## src/rtl/mem_bus_arbiter.sv

```systemverilog
// mem_bus_arbiter: two-master round-robin arbiter and sequencer for the external
// data/MMIO bus. Master 0 is the CPU data port and master 1 is the debug/DMA port.
// The arbiter handles one transaction at a time in three steps: IDLE -> BUSY -> DONE.
// All outputs come straight from flops.
//
// Optional feature: define BUS_TIMEOUT_EN to abort a BUSY phase after TIMEOUT cycles
// without s_ready. The abort acks the granted master with err=1, and an aborted read
// returns 32'hDEADBEEF. If the macro is undefined, err is tied low and BUSY waits
// indefinitely.
//
// Ports:
//   clk, rst                   clock (rising edge), asynchronous active-high reset
//   mN_req/we/addr/wdata       master N request; held stable until mN_ack
//   mN_rdata, mN_ack           read data (held after ack), 1-cycle completion pulse
//   s_req/we/addr/wdata        slave strobe and latched transaction fields
//   s_rdata, s_ready           slave read data and completion
//   gnt                        one-hot current owner, 00 when idle
//   err                        timeout abort pulse, coincident with ack
module mem_bus_arbiter #(
  parameter int unsigned AW      = 32,
  parameter int unsigned DW      = 32,
  parameter int unsigned TIMEOUT = 16
) (
  input  logic          clk,
  input  logic          rst,
  input  logic          m0_req,
  input  logic          m0_we,
  input  logic [AW-1:0] m0_addr,
  input  logic [DW-1:0] m0_wdata,
  output logic [DW-1:0] m0_rdata,
  output logic          m0_ack,
  input  logic          m1_req,
  input  logic          m1_we,
  input  logic [AW-1:0] m1_addr,
  input  logic [DW-1:0] m1_wdata,
  output logic [DW-1:0] m1_rdata,
  output logic          m1_ack,
  output logic          s_req,
  output logic          s_we,
  output logic [AW-1:0] s_addr,
  output logic [DW-1:0] s_wdata,
  input  logic [DW-1:0] s_rdata,
  input  logic          s_ready,
  output logic [1:0]    gnt,
  output logic          err
);

  // A zero timeout would abort every transaction before the slave could respond.
  if (TIMEOUT == 0) begin : g_bad_timeout
    $error("mem_bus_arbiter: TIMEOUT must be at least 1");
  end

  typedef enum logic [1:0] {StIdle, StBusy, StDone} state_e;

  state_e        state_q, state_d;
  logic          s_req_q, s_req_d;
  logic          s_we_q, s_we_d;
  logic [AW-1:0] s_addr_q, s_addr_d;
  logic [DW-1:0] s_wdata_q, s_wdata_d;
  logic [DW-1:0] m0_rdata_q, m0_rdata_d;
  logic [DW-1:0] m1_rdata_q, m1_rdata_d;
  logic          m0_ack_q, m0_ack_d;
  logic          m1_ack_q, m1_ack_d;
  logic [1:0]    gnt_q, gnt_d;
  logic          last_q, last_d;  // index of the master served most recently
  logic          pick_m1;

`ifdef BUS_TIMEOUT_EN
  localparam int unsigned CntW = (TIMEOUT > 1) ? $clog2(TIMEOUT) : 1;
  logic [CntW-1:0] cnt_q, cnt_d;
  logic            err_q, err_d;
`endif

  // On a tie, grant the master that was not served last.
  assign pick_m1 = m1_req && (!m0_req || !last_q);

  always_comb begin
    state_d    = state_q;
    s_req_d    = s_req_q;
    s_we_d     = s_we_q;
    s_addr_d   = s_addr_q;
    s_wdata_d  = s_wdata_q;
    m0_rdata_d = m0_rdata_q;
    m1_rdata_d = m1_rdata_q;
    m0_ack_d   = 1'b0;
    m1_ack_d   = 1'b0;
    gnt_d      = gnt_q;
    last_d     = last_q;
`ifdef BUS_TIMEOUT_EN
    cnt_d      = cnt_q;
    err_d      = 1'b0;
`endif
    unique case (state_q)
      StIdle: begin
        if (m0_req || m1_req) begin
          s_we_d    = pick_m1 ? m1_we    : m0_we;
          s_addr_d  = pick_m1 ? m1_addr  : m0_addr;
          s_wdata_d = pick_m1 ? m1_wdata : m0_wdata;
          gnt_d     = pick_m1 ? 2'b10 : 2'b01;
          s_req_d   = 1'b1;
          state_d   = StBusy;
`ifdef BUS_TIMEOUT_EN
          cnt_d     = '0;
`endif
        end
      end
      StBusy: begin
        // A slave response wins over a timeout that expires in the same cycle.
        if (s_ready) begin
          if (!s_we_q) begin
            if (gnt_q[1]) m1_rdata_d = s_rdata;
            else          m0_rdata_d = s_rdata;
          end
          s_req_d  = 1'b0;
          m0_ack_d = gnt_q[0];
          m1_ack_d = gnt_q[1];
          last_d   = gnt_q[1];
          state_d  = StDone;
        end
`ifdef BUS_TIMEOUT_EN
        else if (cnt_q == CntW'(TIMEOUT - 1)) begin
          if (!s_we_q) begin
            if (gnt_q[1]) m1_rdata_d = DW'(32'hDEADBEEF);
            else          m0_rdata_d = DW'(32'hDEADBEEF);
          end
          s_req_d  = 1'b0;
          m0_ack_d = gnt_q[0];
          m1_ack_d = gnt_q[1];
          last_d   = gnt_q[1];
          err_d    = 1'b1;
          state_d  = StDone;
        end else begin
          cnt_d = cnt_q + CntW'(1);
        end
`endif
      end
      StDone: begin
        gnt_d   = 2'b00;
        state_d = StIdle;
      end
      default: begin
        gnt_d   = 2'b00;
        s_req_d = 1'b0;
        state_d = StIdle;
      end
    endcase
  end

  always_ff @(posedge clk or posedge rst) begin
    if (rst) begin
      state_q    <= StIdle;
      s_req_q    <= 1'b0;
      s_we_q     <= 1'b0;
      s_addr_q   <= '0;
      s_wdata_q  <= '0;
      m0_rdata_q <= '0;
      m1_rdata_q <= '0;
      m0_ack_q   <= 1'b0;
      m1_ack_q   <= 1'b0;
      gnt_q      <= 2'b00;
      last_q     <= 1'b1;
`ifdef BUS_TIMEOUT_EN
      cnt_q      <= '0;
      err_q      <= 1'b0;
`endif
    end else begin
      state_q    <= state_d;
      s_req_q    <= s_req_d;
      s_we_q     <= s_we_d;
      s_addr_q   <= s_addr_d;
      s_wdata_q  <= s_wdata_d;
      m0_rdata_q <= m0_rdata_d;
      m1_rdata_q <= m1_rdata_d;
      m0_ack_q   <= m0_ack_d;
      m1_ack_q   <= m1_ack_d;
      gnt_q      <= gnt_d;
      last_q     <= last_d;
`ifdef BUS_TIMEOUT_EN
      cnt_q      <= cnt_d;
      err_q      <= err_d;
`endif
    end
  end

  assign s_req    = s_req_q;
  assign s_we     = s_we_q;
  assign s_addr   = s_addr_q;
  assign s_wdata  = s_wdata_q;
  assign m0_rdata = m0_rdata_q;
  assign m1_rdata = m1_rdata_q;
  assign m0_ack   = m0_ack_q;
  assign m1_ack   = m1_ack_q;
  assign gnt      = gnt_q;
`ifdef BUS_TIMEOUT_EN
  assign err      = err_q;
`else
  assign err      = 1'b0;
`endif

endmodule

```

## config.mk

```make
export PLATFORM = ihp-sg13g2
export DESIGN_NAME = mem_bus_arbiter
export DESIGN_NICKNAME = d
export VERILOG_FILES = /design/src/rtl/mem_bus_arbiter.sv
export SDC_FILE = /design/constraint.sdc
export NUM_CORES = 1
export LEC_CHECK = 0
export ABC_AREA = 1
export BUFFER_PORTS_ARGS = -buffer_cell sg13g2_buf_4
export CAP_MARGIN = 20
export CORE_MARGIN = 20
export CORE_UTILIZATION = 45
export CTS_CLUSTER_DIAMETER = 80
export DETAILED_ROUTE_END_ITERATION = 7
export PLACE_DENSITY = 0.8
export SLEW_MARGIN = 20
export SYNTH_ARGS = -nofsm -noshare
export SYNTH_HDL_FRONTEND = slang
export SYNTH_SLANG_ARGS = --single-unit
export TNS_END_PERCENT = 1
```

## constraint.sdc

```tcl
create_clock -name clk -period 2.5 [get_ports clk]
set_input_delay 0.125 -clock clk [delete_from_list [all_inputs] [get_ports clk]]
set_output_delay 0.125 -clock clk [all_outputs]
set_load 0.02 [all_outputs]
```

# [Yosys cells after proc, flatten, opt, wreduce, memory -nomap -nowiden]
# Index checks and enable logic that the tools add are counted.
[totals] word_cells=48 register_bits=137
[classes] n_bitwise=4 n_eq_ne=4 n_reduce_logical=13 mux=16
[op_table] cell="two-way mux 32 bit" n=2
[op_table] cell="two-way mux 2 bit" n=4
[op_table] cell="case mux 2 bit (2 select lines)" n=2
[op_table] cell="AND reduction 2 bit" n=4
[op_table] cell="AND reduction 4 bit" n=2
[op_table] cell="two-way mux 1 bit" n=7
[op_table] cell="inequality test 2 bit, second input constant" n=2
[op_table] cell="inverter 1 bit" n=4
[op_table] cell="case mux 1 bit (3 select lines)" n=1
[op_table] cell="AND reduction 3 bit" n=1
[op_table] cell="== test 2 x 1 -> 1 bit, second input constant" n=1
[op_table] cell="== test 2 bit, second input constant" n=1
[op_table] cell="logical NOT 1 bit" n=2
[op_table] cell="logical NOT 2 bit" n=1
[op_table] cell="logical OR 1 bit" n=2
[op_table] cell="logical AND 1 bit" n=1

# [Longest topological paths before layout]
# Gate-level depths: netlist (run 1).
[depth] word_depth=6 depth_mapped=9

# [Least setup slack after synthesis (run 1)]
# OpenSTA, ideal clock, no wires.
[synth_timing] path_type="flip-flop to flip-flop" startpoint="register state_q[0]" endpoint="register m1_rdata_q[0], in the netlist m1_rdata[0]" arrival_ns=0.828 path_slack_ns=1.553 stages_incl_launch_ff=8 path_cell_list="dfrbpq_1 > nand3_1 > nor2_2 > buf_8 > nand2_2 > buf_8 > nand2_2 > nand2_2"
[synth_between] elab_chain_cells=2
[synth_rtl] element="start, declared" line="55" text="state_e state_q, state_d;"
[synth_rtl] element="start signal, assigned" line="151" text="state_q <= StIdle;"
[synth_rtl] element="start signal, assigned" line="167" text="state_q <= state_d;"
[synth_rtl] element="== test 2 x 1 -> 1 bit" line="93" text="unique case (state_q)"
[synth_rtl] element="AND reduction 4 bit (no line)"
[synth_rtl] element="end signal, assigned" line="173" text="m1_rdata_q <= m1_rdata_d;"
[synth_rtl] element="end, declared" line="61" text="logic [DW-1:0] m1_rdata_q, m1_rdata_d;"
# No other way between the ends.
# A chain may end at the register's enable or synchronous reset.

# [Worst setup path in the final report (run 1)]
[layout_timing] startpoint="register state_q[0]" endpoint="register s_wdata_q[18], in the netlist s_wdata[18]"
[layout_between] elab_chain_cells=2
[layout_rtl] element="logical NOT 2 bit" line="93"
[layout_rtl] element="AND reduction 2 bit (no line)"
[layout_rtl] element="end signal, assigned" line="171" text="s_wdata_q <= s_wdata_d;"
[layout_rtl] element="end, declared" line="59" text="logic [DW-1:0] s_wdata_q, s_wdata_d;"
# No other way between the ends.

==> results of run 1 <==
-- power groups by stage --
stage                     clock network (µW)  logic, µW  registers (µW)
after floorplan                            0       1240            5330
after global placement                     0       3500            4830
after detailed placement                   0       3570            4840
after CTS                               2710       4340            4840
after global routing                    2850       4780            4950
final                                   2750       4500            4880
-- final cells by class --
cell class                 count  area share [%]
sequential                   137           33.11
inverter                      47           1.307
multi-input combinational    448           20.11
tie                            1         0.03580
clock buffer                  49           7.420
clock inverter                 9          0.2417
timing repair buffer         562           37.77
-- cells by family (layout without fill, tap and decap cells) --
| family | count (synthesis) | after routing |
|---|---|---|
| compound gates | 39 | 39 |
| buf+inv | 109 | 667 |
| flops | 137 | 137 |
| other cells | 1 | 1 |
| simple gates | 409 | 409 |
-- how the worst max path moves through the flow --
stage / slack [ps] / cells after the start / to
floorplan: 970 / 1 / gnt[0]
global placement: 1010 / 9 / s_wdata[7]
detailed placement: 920 / 9 / s_wdata[2]
CTS: 670 / 10 / s_wdata[10]
global route: 380 / 10 / s_wdata[10]
finish: 510 / 10 / s_wdata[18]
-- per-layer routing --
| metal | track usage, % | part of all wire, % | wire [µm] | up-vias |
|---|---|---|---|---|
| Metal4 | 2.394 | 8.7 | 3619 | 0 |
| Metal2 | 37.41 | 54 | 22710 | 3682 |
| Metal1 | - | - | - | 3576 |
| Metal3 | 17.32 | 37 | 15390 | 412 |
| Metal5 | 0 | 0 | 0 | - |
-- sequential cells by signal (all words and copies together), names as in the netlist, 2 cells and up --
name,cells
m0_rdata,32
s_wdata,32
gnt,2
s_addr,32
state_q,2
m1_rdata,32
-- per-stage QoR --
| step | cells | cell area (µm²) | power [µW] | util [%] |
|---|---|---|---|---|
| after global placement | 1041 | 16200 | 8331 | 63.28 |
| after CTS | 1253 | 20270 | 11890 | 79.17 |
| final | 1253 | 20270 | 12130 | 79.17 |
| after floorplan | 695 | 11730 | 6571 | - |
| after detailed placement | 1041 | 16200 | 8410 | 63.28 |
| after global routing | 1253 | 20270 | 12590 | 79.17 |
-- layout by cell type, fill, tap and decap left out --
master	Yosys	final
buf_4	16	300
nand3_1	164	164
inv_4	1	1
nand2b_1	6	6
nand2_2	62	62
dfrbpq_1	137	137
buf_2	13	2
inv_1	45	53
nor2_1	5	5
buf_8	5	33
dlygate4sd3_1	0	154
a21o_1	1	1
nor2_2	1	1
buf_1	28	106
buf_16	0	16
o21ai_1	37	37
tielo	1	1
a21oi_1	1	1
inv_2	1	2
nand2_1	112	112
nand4_1	59	59
-- timing repair --
action                     in CTS  in global routing
hold endpoints to repair      129                  0
hold buffers                  154                  0
gates resized for setup         0                  0
setup endpoints to repair       0                  0
setup buffers                   0                  0
==> qor.csv, run 1 <==
stage;metric;value;unit
critical_path;crit_start;state_q[0];
floorplan;ios;302;
synth;ys_seq_area_share;57.22;%
synth;synth_ff_type;dfrbpq_1;
floorplan;dieArea;40580;µm²
final_layout;drive_gt1_share;33.28;%
final_layout;diodes;0;
route;ant_nets;0;
synth;synth_comb_area_leader;simple AND/OR/NAND/NOR gates;
timing;rsz0062_at_grt;false;
clock_tree;cts_tree;built;
run_status;status;finished, violations left;
critical_path;cp.arrival;2230;ps
final_layout;fill_cells;862;
floorplan;start_util;45.81;%
pwr;leakagePower;0.5892;µW
critical_path;worstSetupStartpointType;flop;
critical_path;timing.reg2reg.setup_slack;510;ps
grt;grt_usage;13.65;%
pwr;p_clk_share;22.7;%
route;drt_wl_total;41720;µm
grt;grt_start_max_net_pins;17;
synth;yosysUniqueCellTypes;19;
final_layout;seq_area;6711;µm²
worst_hold_path;hold_class;primary input to asynchronous set/reset pin;
synth;ys_seq_elements;137;
timing;slew_headroom;81.64;%
critical_path;end_kind;flop;
synth;synth_top_area_share;57.22;%
critical_path;worstSetupPathType;flop to flop;
synth;avgSynthCellArea;16.88;µm²
synth;synthMuxAreaShare;0;%
route;dr.pass1.iters;4;
route;wl_per_cell;33.30;µm
critical_path;r2r_cells;10;
route;drc;0;
timing;setup_tns;0;ps
synth;synth_area;11730;µm²
critical_path;path_cells;inv_1 -> nand2_1 -> nor2_1 -> inv_2 -> buf_1 -> buf_1 -> buf_1 -> nand2_1 -> nand3_1 -> dlygate4sd3_1;
final_layout;multiInputGateArea;4077;µm²
critical_path;path_buf_inv;6;
timing;fin_hold_ws;25.29;ps
floorplan;fp.dieH;201.5;µm
timing;setup_viol;0;
critical_path;worstPathRequired;2740;ps
place;place.gp.congestion;0.6024;
synth;synth_xor_area_share;0;%
route;drt_iter0_markers;733;
critical_path;cp_top_family;buffers and inverters;
grt;grt_pass1_vias;7681;
final_layout;nNetsFinal;1413;
clock_tree;cts.sinks;137;
clock_tree;root_buffer;buf_8;
timing;tightest_slew;460.3;ps
timing;layout_setup_ws;510.9;ps
critical_path;crit_path_frequent_cell;buf_1;
timing;drv_slew;0;
clock_tree;clock_latency;370;ps
pwr;intPower;8637;µW
place;io_buffers;300;
synth;synth_warnings;1;
timing;drv_fanout;1;
timing;fmax;0.5027;GHz
pwr;p_comb_share;37.1;%
clock_tree;path_clk_slew;20;ps
critical_path;critPathMaxFanout;8;
synth;synth_nets;862;
clock_tree;numCtsBuffers;49;
route;vias;7670;
critical_path;r2r_start;state_q[0];
timing;min_period_over_period;79.57;%
grt;gr-total-overflow;0;
place;dpl.hpwl;26880;µm
pwr;switching_share;28.79;%
run_status;violations;max-fanout violations;
floorplan;rows;42;
synth;ys_top_cells_by_count;nand3_1 (164), dfrbpq_1 (137), nand2_1 (112);
place;place_ws;918.6;ps
critical_path;cpMaxStageDelayCell;dlygate4sd3_1;
critical_path;r2r-end;s_wdata[18];
synth;yosysTopAreaCell;dfrbpq_1;
route;vias_per_cell;6.121;
timing;clock-skew-final;6.212;ps
synth;synth_compound_area_share;3.047;%
clock_tree;cts.htree.levels;5;
synth;synth_area_leaders;dfrbpq_1 (57%), nand3_1 (13%), nand2_1 (6.9%);
pwr;vdd_drop_max;10.28;mV
run;drv_cap;0;
critical_path;slowest_delay;410;ps
clock_tree;cts_buffer_depth;3;
grt;grt_pass1_wl;60770;µm
timing;hold_viol;0;
grt;antenna_found_initial;0;
synth;synth.most_common_cell;nand3_1;
floorplan;dieWidth;201.5;µm
synth;synth_simple_gate_area_share;31.71;%
final_layout;syn2layout_area_growth;72.81;%
floorplan;num_tap_cells;0;
pwr;p_sw;3492;µW
synth;netlist_instances;695;
pwr;power_frac_seq;40.3;%
floorplan;core_area;25600;µm²
timing;min_period;1989;ps
pwr;power_density;598.4;nW/µm²
(Power assumes the default switching activity.)
==> run 2, diff against run 1 <==
Settings changed: ABC_AREA 1 to 0, CORE_UTILIZATION 45 to 49, PLACE_DENSITY 0.8 to 0.83.
Clock period 2.5 ns to 1.86 ns, I/O delays scaled along.
==> run 2 against run 1 <==
Critical path depth shrank 4. Design area is essentially flat. Clock power grew 36%. Combinational power grew 39%. Power grew 37%. Worst setup slack lost 410 ps. Fmax grew 13%. Die area shrank 8.3%. Critical path type unchanged. Flip-flop and latch count is the same. Utilization grew 11 points. Clock skew grew 6.7 ps. Wire length grew 13%. The flow still finishes with violations (max-fanout violations). Highest routed layer is now Metal5.
==> qor.csv, run 2 <==
stage;metric;value;unit;change
route;wl_per_cell;41.13;µm;was 33.30 µm
critical_path;critPathMaxFanout;8;;unchanged
final_layout;syn2layout_area_growth;76.90;%;was 72.81%
floorplan;start_util;50.92;%;was 45.81%
route;drt_wl_total;47090;µm;was 41720 µm
floorplan;rows;39;;was 42
synth;synth_warnings;1;;unchanged
critical_path;crit_path_frequent_cell;buf_1;;unchanged
run_status;violations;max-fanout violations;;unchanged
pwr;power_frac_seq;40.1;%;was 40.3%
route;vias;8025;;was 7670
run;drv_cap;0;;unchanged
pwr;p_sw;4891;µW;was 3492 µW
synth;ys_seq_area_share;58.58;%;was 57.22%
clock_tree;cts_setup_buffers;0;;unchanged
critical_path;path_buf_inv;3;;was 6
clock_tree;cts_buffer_depth;3;;unchanged
timing;tightest_slew;344.5;ps;was 460.3 ps
floorplan;ios;302;;unchanged
pwr;p_clk_share;22.4;%;was 22.7%
clock_tree;cts_tree;built;;unchanged
pwr;power_density;821.0;nW/µm²;was 598.4 nW/µm²
synth;ys_top_cells_by_count;dfrbpq_1 (137), nand4_1 (118), o21ai_1 (70);;was nand3_1 (164), dfrbpq_1 (137), nand2_1 (112)
timing;hold_viol;0;;unchanged
critical_path;r2r_start;last_q;;was state_q[0]
floorplan;dieWidth;192.9;µm;was 201.5 µm
grt;grt_pass1_wl;67210;µm;was 60770 µm
final_layout;diodes;0;;unchanged
synth;avgSynthCellArea;20.21;µm²;was 16.88 µm²
critical_path;cp_top_family;buffers and inverters;;unchanged
timing;drv_fanout;1;;unchanged
synth;netlist_instances;567;;was 695
final_layout;drive_gt1_share;31.18;%;was 33.28%
timing;slew_headroom;86.26;%;was 81.64%
synth;synth_top_area_share;58.58;%;was 57.22%
critical_path;worstSetupStartpointType;flop;;unchanged
pwr;intPower;11750;µW;was 8637 µW
worst_hold_path;holdCritStartpoint;m1_addr[31];;
critical_path;cp.arrival;2010;ps;was 2230 ps
pwr;vdd_drop_max;7.860;mV;was 10.28 mV
synth;synth.most_common_cell;dfrbpq_1;;was nand3_1
grt;gr-total-overflow;0;;unchanged
timing;min_period;1762;ps;was 1989 ps
critical_path;r2r-end;s_wdata[3];;was s_wdata[18]
final_layout;mostFrequentLayoutCells;buf_4 (301), dlygate4sd3_1 (160), dfrbpq_1 (137);;was buf_4 (300), nand3_1 (164), dlygate4sd3_1 (154)
clock_tree;clock_latency;370;ps;about the same
pwr;leakagePower;0.4201;µW;was 0.5892 µW
route;vias_per_cell;7.009;;was 6.121
grt;antenna_found_initial;0;;unchanged
place;io_buffers;300;;unchanged
place;place.gp.congestion;0.6382;;was 0.6024
synth;ys_seq_elements;137;;unchanged
route;drc;0;;unchanged
synth;yosysTopAreaCell;dfrbpq_1;;unchanged
critical_path;cpMaxStageDelayCell;dlygate4sd3_1;;unchanged
synth;yosysUniqueCellTypes;22;;was 19
critical_path;path_cells;nand2b_1 -> buf_1 -> buf_1 -> nand4_1 -> nand3_1 -> dlygate4sd3_1;;was inv_1 -> nand2_1 -> nor2_1 -> inv_2 -> buf_1 -> buf_1 -> buf_1 -> nand2_1 -> nand3_1 -> dlygate4sd3_1
clock_tree;cts.sinks;137;;unchanged
synth;synth_ff_type;dfrbpq_1;;unchanged
synth;synth_nets;734;;was 862
place;dpl.hpwl;28960;µm;was 26880 µm
timing;rsz0062_at_grt;false;;unchanged
pwr;p_comb_share;37.5;%;was 37.1%
final_layout;layout.cells.non_filler;1145;;was 1253
final_layout;nNetsFinal;1305;;was 1413
critical_path;end_kind;flop;;unchanged
clock_tree;root_buffer;buf_8;;unchanged
route;dr.pass1.iters;5;;was 4
clock_tree;cts.htree.levels;5;;unchanged
timing;drv_slew;0;;unchanged
timing;layout_setup_ws;98.28;ps;was 510.9 ps
timing;clock-skew-final;12.96;ps;was 6.212 ps
synth;synth_area;11460;µm²;was 11730 µm²
critical_path;slowest_delay;390;ps;was 410 ps
place;placedCellCount;927;;was 1041
final_layout;utilization;90.07;%;was 79.17%
route;drt_iter0_markers;892;;was 733
floorplan;core_area;22500;µm²;was 25600 µm²
timing;fmax;0.5676;GHz;was 0.5027 GHz
worst_hold_path;hold_depth;4;;
clock_tree;path_clk_slew;30;ps;was 20 ps
worst_hold_path;hold_class;primary input to flop;;was primary input to asynchronous set/reset pin
timing;fin_hold_ws;68.88;ps;was 25.29 ps
synth;synth_area_leaders;dfrbpq_1 (59%), nand4_1 (11%), mux2_1 (10%);;was dfrbpq_1 (57%), nand3_1 (13%), nand2_1 (6.9%)
critical_path;r2r_cells;6;;was 10
grt;grt_pass1_vias;7803;;was 7681
critical_path;timing.reg2reg.setup_slack;100;ps;was 510 ps
timing;min_period_over_period;94.72;%;was 79.57%
floorplan;fp.dieH;192.9;µm;was 201.5 µm
place;place_ws;444.3;ps;was 918.6 ps
floorplan;dieArea;37220;µm²;was 40580 µm²
timing;setup_tns;0;ps;unchanged
final_layout;fill_cells;493;;was 862
critical_path;worstSetupPathType;flop to flop;;unchanged
final_layout;layout_commonest_cell;buf_4;;unchanged
timing;setup_viol;0;;unchanged
floorplan;num_tap_cells;0;;unchanged
critical_path;worstPathRequired;2110;ps;was 2740 ps
grt;grt_usage;16.61;%;was 13.65%
route;ant_nets;0;;unchanged
worst_hold_path;hold_end;s_addr[31];;
run_status;status;finished, violations left;;unchanged
clock_tree;numCtsBuffers;49;;unchanged
pwr;switching_share;29.39;%;was 28.79%
grt;grt_start_max_net_pins;17;;unchanged
[run 2: per-stage QoR]
| step | total power [µW] | instance area (µm²) |
|---|---|---|
| finish | 16640 | 20270 |
| CTS | 16130 | 20260 |
| global placement | 11260 | 16100 |
| global route | 17140 | 20270 |
| detailed placement | 11470 | 16100 |
| floorplan | 8807 | 11460 |
[run 2: worst max path at each step]
stage / startpoint / depth (start not counted) / slack, ps / end
after floorplan: rst / 1 / 360 / gnt[0]
after global placement: state_q[1] / 4 / 510 / m0_rdata[27]
after detailed placement: state_q[1] / 4 / 440 / m1_rdata[1]
after CTS: state_q[0] / 8 / 200 / s_addr[9]
after global routing: last_q / 6 / 20 / s_wdata[3]
final: last_q / 6 / 100 / s_wdata[3]
[run 2: cell type report]
class | instances | area [µm²] | share of cell area, %
tie | 1 | 7.258 | 0.03581
multi-input combinational | 349 | 4017 | 19.82
timing repair buffer | 589 | 7918 | 39.07
sequential | 137 | 6711 | 33.11
clock inverter | 9 | 48.99 | 0.2417
clock buffer | 49 | 1504 | 7.421
inverter | 11 | 61.69 | 0.3044
[run 2: what timing repair did]
action                     4_1_cts  5_1_grt
hold endpoints to repair       132        0
setup endpoints to repair        0        1
hold buffers                   160        0
gates resized for setup          0        1
[run 2: layer usage]
layer   wire length [µm]  vias up  track usage [%]
Metal5               193        -                0
Metal1                 -     3409                -
Metal3             19570      687            23.64
Metal4              4713       36            2.249
Metal2             22610     3893            43.02
[run 2: tightest hold or removal path: cells and delay by family]
| family | cells | cell delay [ps] |
|---|---|---|
| AO/OA/AOI/OAI | 2 | 170 |
| AND/OR/NAND/NOR | 1 | 70 |
| buffers and inverters | 1 | 60 |
[run 2: cells by family (layout without fill, tap and decap cells)]
logic type,after synthesis,in the layout,share of synthesized area (%)
AOI/OAI and AO/OA,84,84,7.029
buffers and inverters,80,658,6.303
other,1,1,0.06334
and+or+nand+nor,201,201,17.89
muxes,64,64,10.13
DFF,137,137,58.58
[run 2: power by group through the flow]
stage          registers, µW  logic (µW)  clock network [µW]
2_1_floorplan           7150        1650                   0
3_3_place_gp            6530        4730                   0
3_5_place_dp            6580        4890                   0
4_1_cts                 6580        5880                3680
5_1_grt                 6740        6540                3870
6_report                6670        6240                3730
==> run 3, diff against run 2 <==
Settings changed: BUFFER_PORTS_ARGS -buffer_cell sg13g2_buf_4 to default, CORE_UTILIZATION 49 to 55, DONT_BUFFER_PORTS from default to 1, PLACE_DENSITY 0.83 to 0.75, RECOVER_POWER from default to 100.
==> run 3 against run 2 <==
The run ends with negative hold slack, max-fanout violations, negative setup slack unresolved. Clock-buffer cell count stayed put. Worst setup slack worse by 120 ps. Power is 12% lower. Highest routed layer unchanged.
==> qor.csv, run 3 (synthesis gave the netlist of run 2 again) <==
stage;metric;value;unit;change
run_status;status;finished, violations left;;unchanged
run_status;violations;negative hold slack, max-fanout violations, negative setup slack;;was max-fanout violations
clock_tree;path_clk_slew;30;ps;about the same
final_layout;drive_gt1_share;7.256;%;was 31.18%
critical_path;cpMaxStageDelayCell;dlygate4sd3_1;;unchanged
route;vias;7020;;was 8025
grt;grt_usage;13.59;%;was 16.61%
worst_hold_path;hold_end;s_addr[29];;was s_addr[31]
critical_path;r2r-end;s_wdata[3];;unchanged
clock_tree;cts_buffer_depth;3;;unchanged
floorplan;rows;37;;was 39
grt;grt_pass1_vias;6049;;was 7803
final_layout;nNetsFinal;1042;;was 1305
worst_hold_path;holdCritStartpoint;m1_req;;was m1_addr[31]
pwr;p_sw;4412;µW;was 4891 µW
critical_path;slowest_delay;450;ps;was 390 ps
final_layout;utilization;83.01;%;was 90.07%
grt;grt_start_max_net_pins;65;;was 17
timing;drv_fanout;1;;unchanged
clock_tree;numCtsBuffers;49;;unchanged
critical_path;worstSetupStartpointType;flop;;unchanged
route;ant_nets;0;;unchanged
floorplan;num_tap_cells;0;;unchanged
critical_path;crit_path_frequent_cell;buf_1;;unchanged
clock_tree;cts_tree;built;;unchanged
clock_tree;cts_setup_buffers;0;;unchanged
critical_path;worstSetupPathType;flop to flop;;unchanged
critical_path;crit_start;last_q;;unchanged
worst_hold_path;hold_class;primary input to flop;;unchanged
route;drt_wl_total;41700;µm;was 47090 µm
place;io_buffers;0;;was 300
timing;fmax;0.5311;GHz;was 0.5676 GHz
floorplan;core_area;20140;µm²;was 22500 µm²
run;drv_cap;0;;unchanged
place;dpl.hpwl;23120;µm;was 28960 µm
place;place_ws;492.1;ps;was 444.3 ps
timing;setup_viol;2;;was 0
pwr;switching_share;30.14;%;was 29.39%
pwr;intPower;10230;µW;was 11750 µW
final_layout;syn2layout_area_growth;45.91;%;was 76.90%
timing;slew_headroom;84.77;%;was 86.26%
floorplan;start_util;56.89;%;was 50.92%
timing;fin_hold_ws;-37.83;ps;was 68.88 ps
floorplan;ios;302;;unchanged
timing;layout_setup_ws;-22.94;ps;was 98.28 ps
critical_path;cp_top_family;buffers and inverters;;unchanged
clock_tree;clock_latency;370;ps;about the same
pwr;power_frac_seq;52.4;%;was 40.1%
critical_path;r2r_cells;7;;was 6
timing;min_period_over_period;101.2;%;was 94.72%
critical_path;path_buf_inv;4;;was 3
clock_tree;cts.sinks;137;;unchanged
pwr;power_density;875.6;nW/µm²;was 821.0 nW/µm²
timing;drv_slew;0;;unchanged
critical_path;end_kind;flop;;unchanged
final_layout;mostFrequentLayoutCells;dlygate4sd3_1 (215), dfrbpq_1 (137), nand4_1 (118);;was buf_4 (301), dlygate4sd3_1 (160), dfrbpq_1 (137)
critical_path;cp.arrival;2100;ps;was 2010 ps
route;drt_iter0_markers;1031;;was 892
critical_path;worstPathRequired;2080;ps;was 2110 ps
pwr;vdd_drop_max;6.978;mV;was 7.860 mV
critical_path;path_depth;7;;was 6
critical_path;path_cells;nand2b_2 -> buf_1 -> buf_1 -> buf_1 -> nand4_1 -> dlygate4sd3_1 -> nand3_1;;was nand2b_1 -> buf_1 -> buf_1 -> nand4_1 -> nand3_1 -> dlygate4sd3_1
floorplan;dieWidth;184.3;µm;was 192.9 µm
timing;tightest_slew;381.8;ps;was 344.5 ps
route;dr.pass1.iters;5;;unchanged
grt;grt_pass1_wl;50770;µm;was 67210 µm
worst_hold_path;hold_depth;2;;was 4
pwr;p_clk_share;25.3;%;was 22.4%
grt;antenna_found_initial;0;;unchanged
final_layout;layout_commonest_cell;dlygate4sd3_1;;was buf_4
floorplan;dieArea;33980;µm²;was 37220 µm²
critical_path;critPathMaxFanout;7;;was 8
timing;hold_viol;1;;was 0
pwr;p_comb_share;22.4;%;was 37.5%
timing;clock-skew-final;10.72;ps;was 12.96 ps
route;wl_per_cell;47.27;µm;was 41.13 µm
grt;gr-total-overflow;0;;unchanged
clock_tree;cts.htree.levels;5;;unchanged
critical_path;r2r_start;last_q;;unchanged
pwr;leakagePower;0.4245;µW;was 0.4201 µW
floorplan;fp.dieH;184.3;µm;was 192.9 µm
clock_tree;root_buffer;buf_8;;unchanged
critical_path;timing.reg2reg.setup_slack;-20;ps;was 100 ps
final_layout;diodes;0;;unchanged
timing;min_period;1883;ps;was 1762 ps
route;drc;0;;unchanged
final_layout;fill_cells;539;;was 493
place;place.gp.congestion;0.6341;;was 0.6382
route;vias_per_cell;7.959;;was 7.009
==> run 3: timing repair <==
item                                    CTS  global route
endpoints found under the setup margin    0            13
gates resized for setup                   0            12
hold buffers                            132            84
endpoints found under the hold margin   136            44
==> run 3: cell type report <==
class | instances | area, µm² | share of cell area (%)
Sequential cell | 137 | 6711 | 40.15
Clock inverter | 9 | 48.99 | 0.2930
Multi-Input combinational cell | 349 | 4015 | 24.02
Tie cell | 1 | 7.258 | 0.04341
Timing Repair Buffer | 326 | 4371 | 26.14
Clock buffer | 49 | 1504 | 8.997
Inverter | 11 | 59.88 | 0.3582
==> run 3: layer usage <==
metal   up-vias  share of wire, %  track usage [%]  wire (µm)
Metal1     2888                 -                -          -
Metal2     3390                45            34.16      18950
Metal3      691                42            20.61      17470
Metal4       51                12            1.256       4978
Metal5        -              0.70          0.07277        291
==> run 3: through the flow <==
stage	area, µm²	hold WS (ps)	setup TNS, ps	power (µW)	cells
finish	16720	-37.83	-28.06	14640	882
global route	16720	23.08	-318.0	15080	882
CTS	15280	-141.1	0	13850	790
detailed placement	11570	184.9	0	9638	600
global placement	11570	182.8	0	9519	600
floorplan	11460	174.0	0	8807	567
==> run 3: worst max-delay path by stage <==
stage | slack, ps | endpoint
6_report | -20 | s_wdata[3]
5_1_grt | -100 | s_wdata[3]
4_1_cts | 20 | s_wdata[25]
3_5_place_dp | 490 | m0_rdata[7]
3_3_place_gp | 550 | m0_rdata[8]
2_1_floorplan | 360 | gnt[0]
==> run 3: power by group through the flow <==
stage | clock (µW) | sequential, µW | combinational [µW]
3_3_place_gp | 0 | 7610 | 1910
3_5_place_dp | 0 | 7630 | 2010
6_report | 3700 | 7670 | 3270
4_1_cts | 3650 | 7620 | 2570
2_1_floorplan | 0 | 7150 | 1650
5_1_grt | 3820 | 7790 | 3470
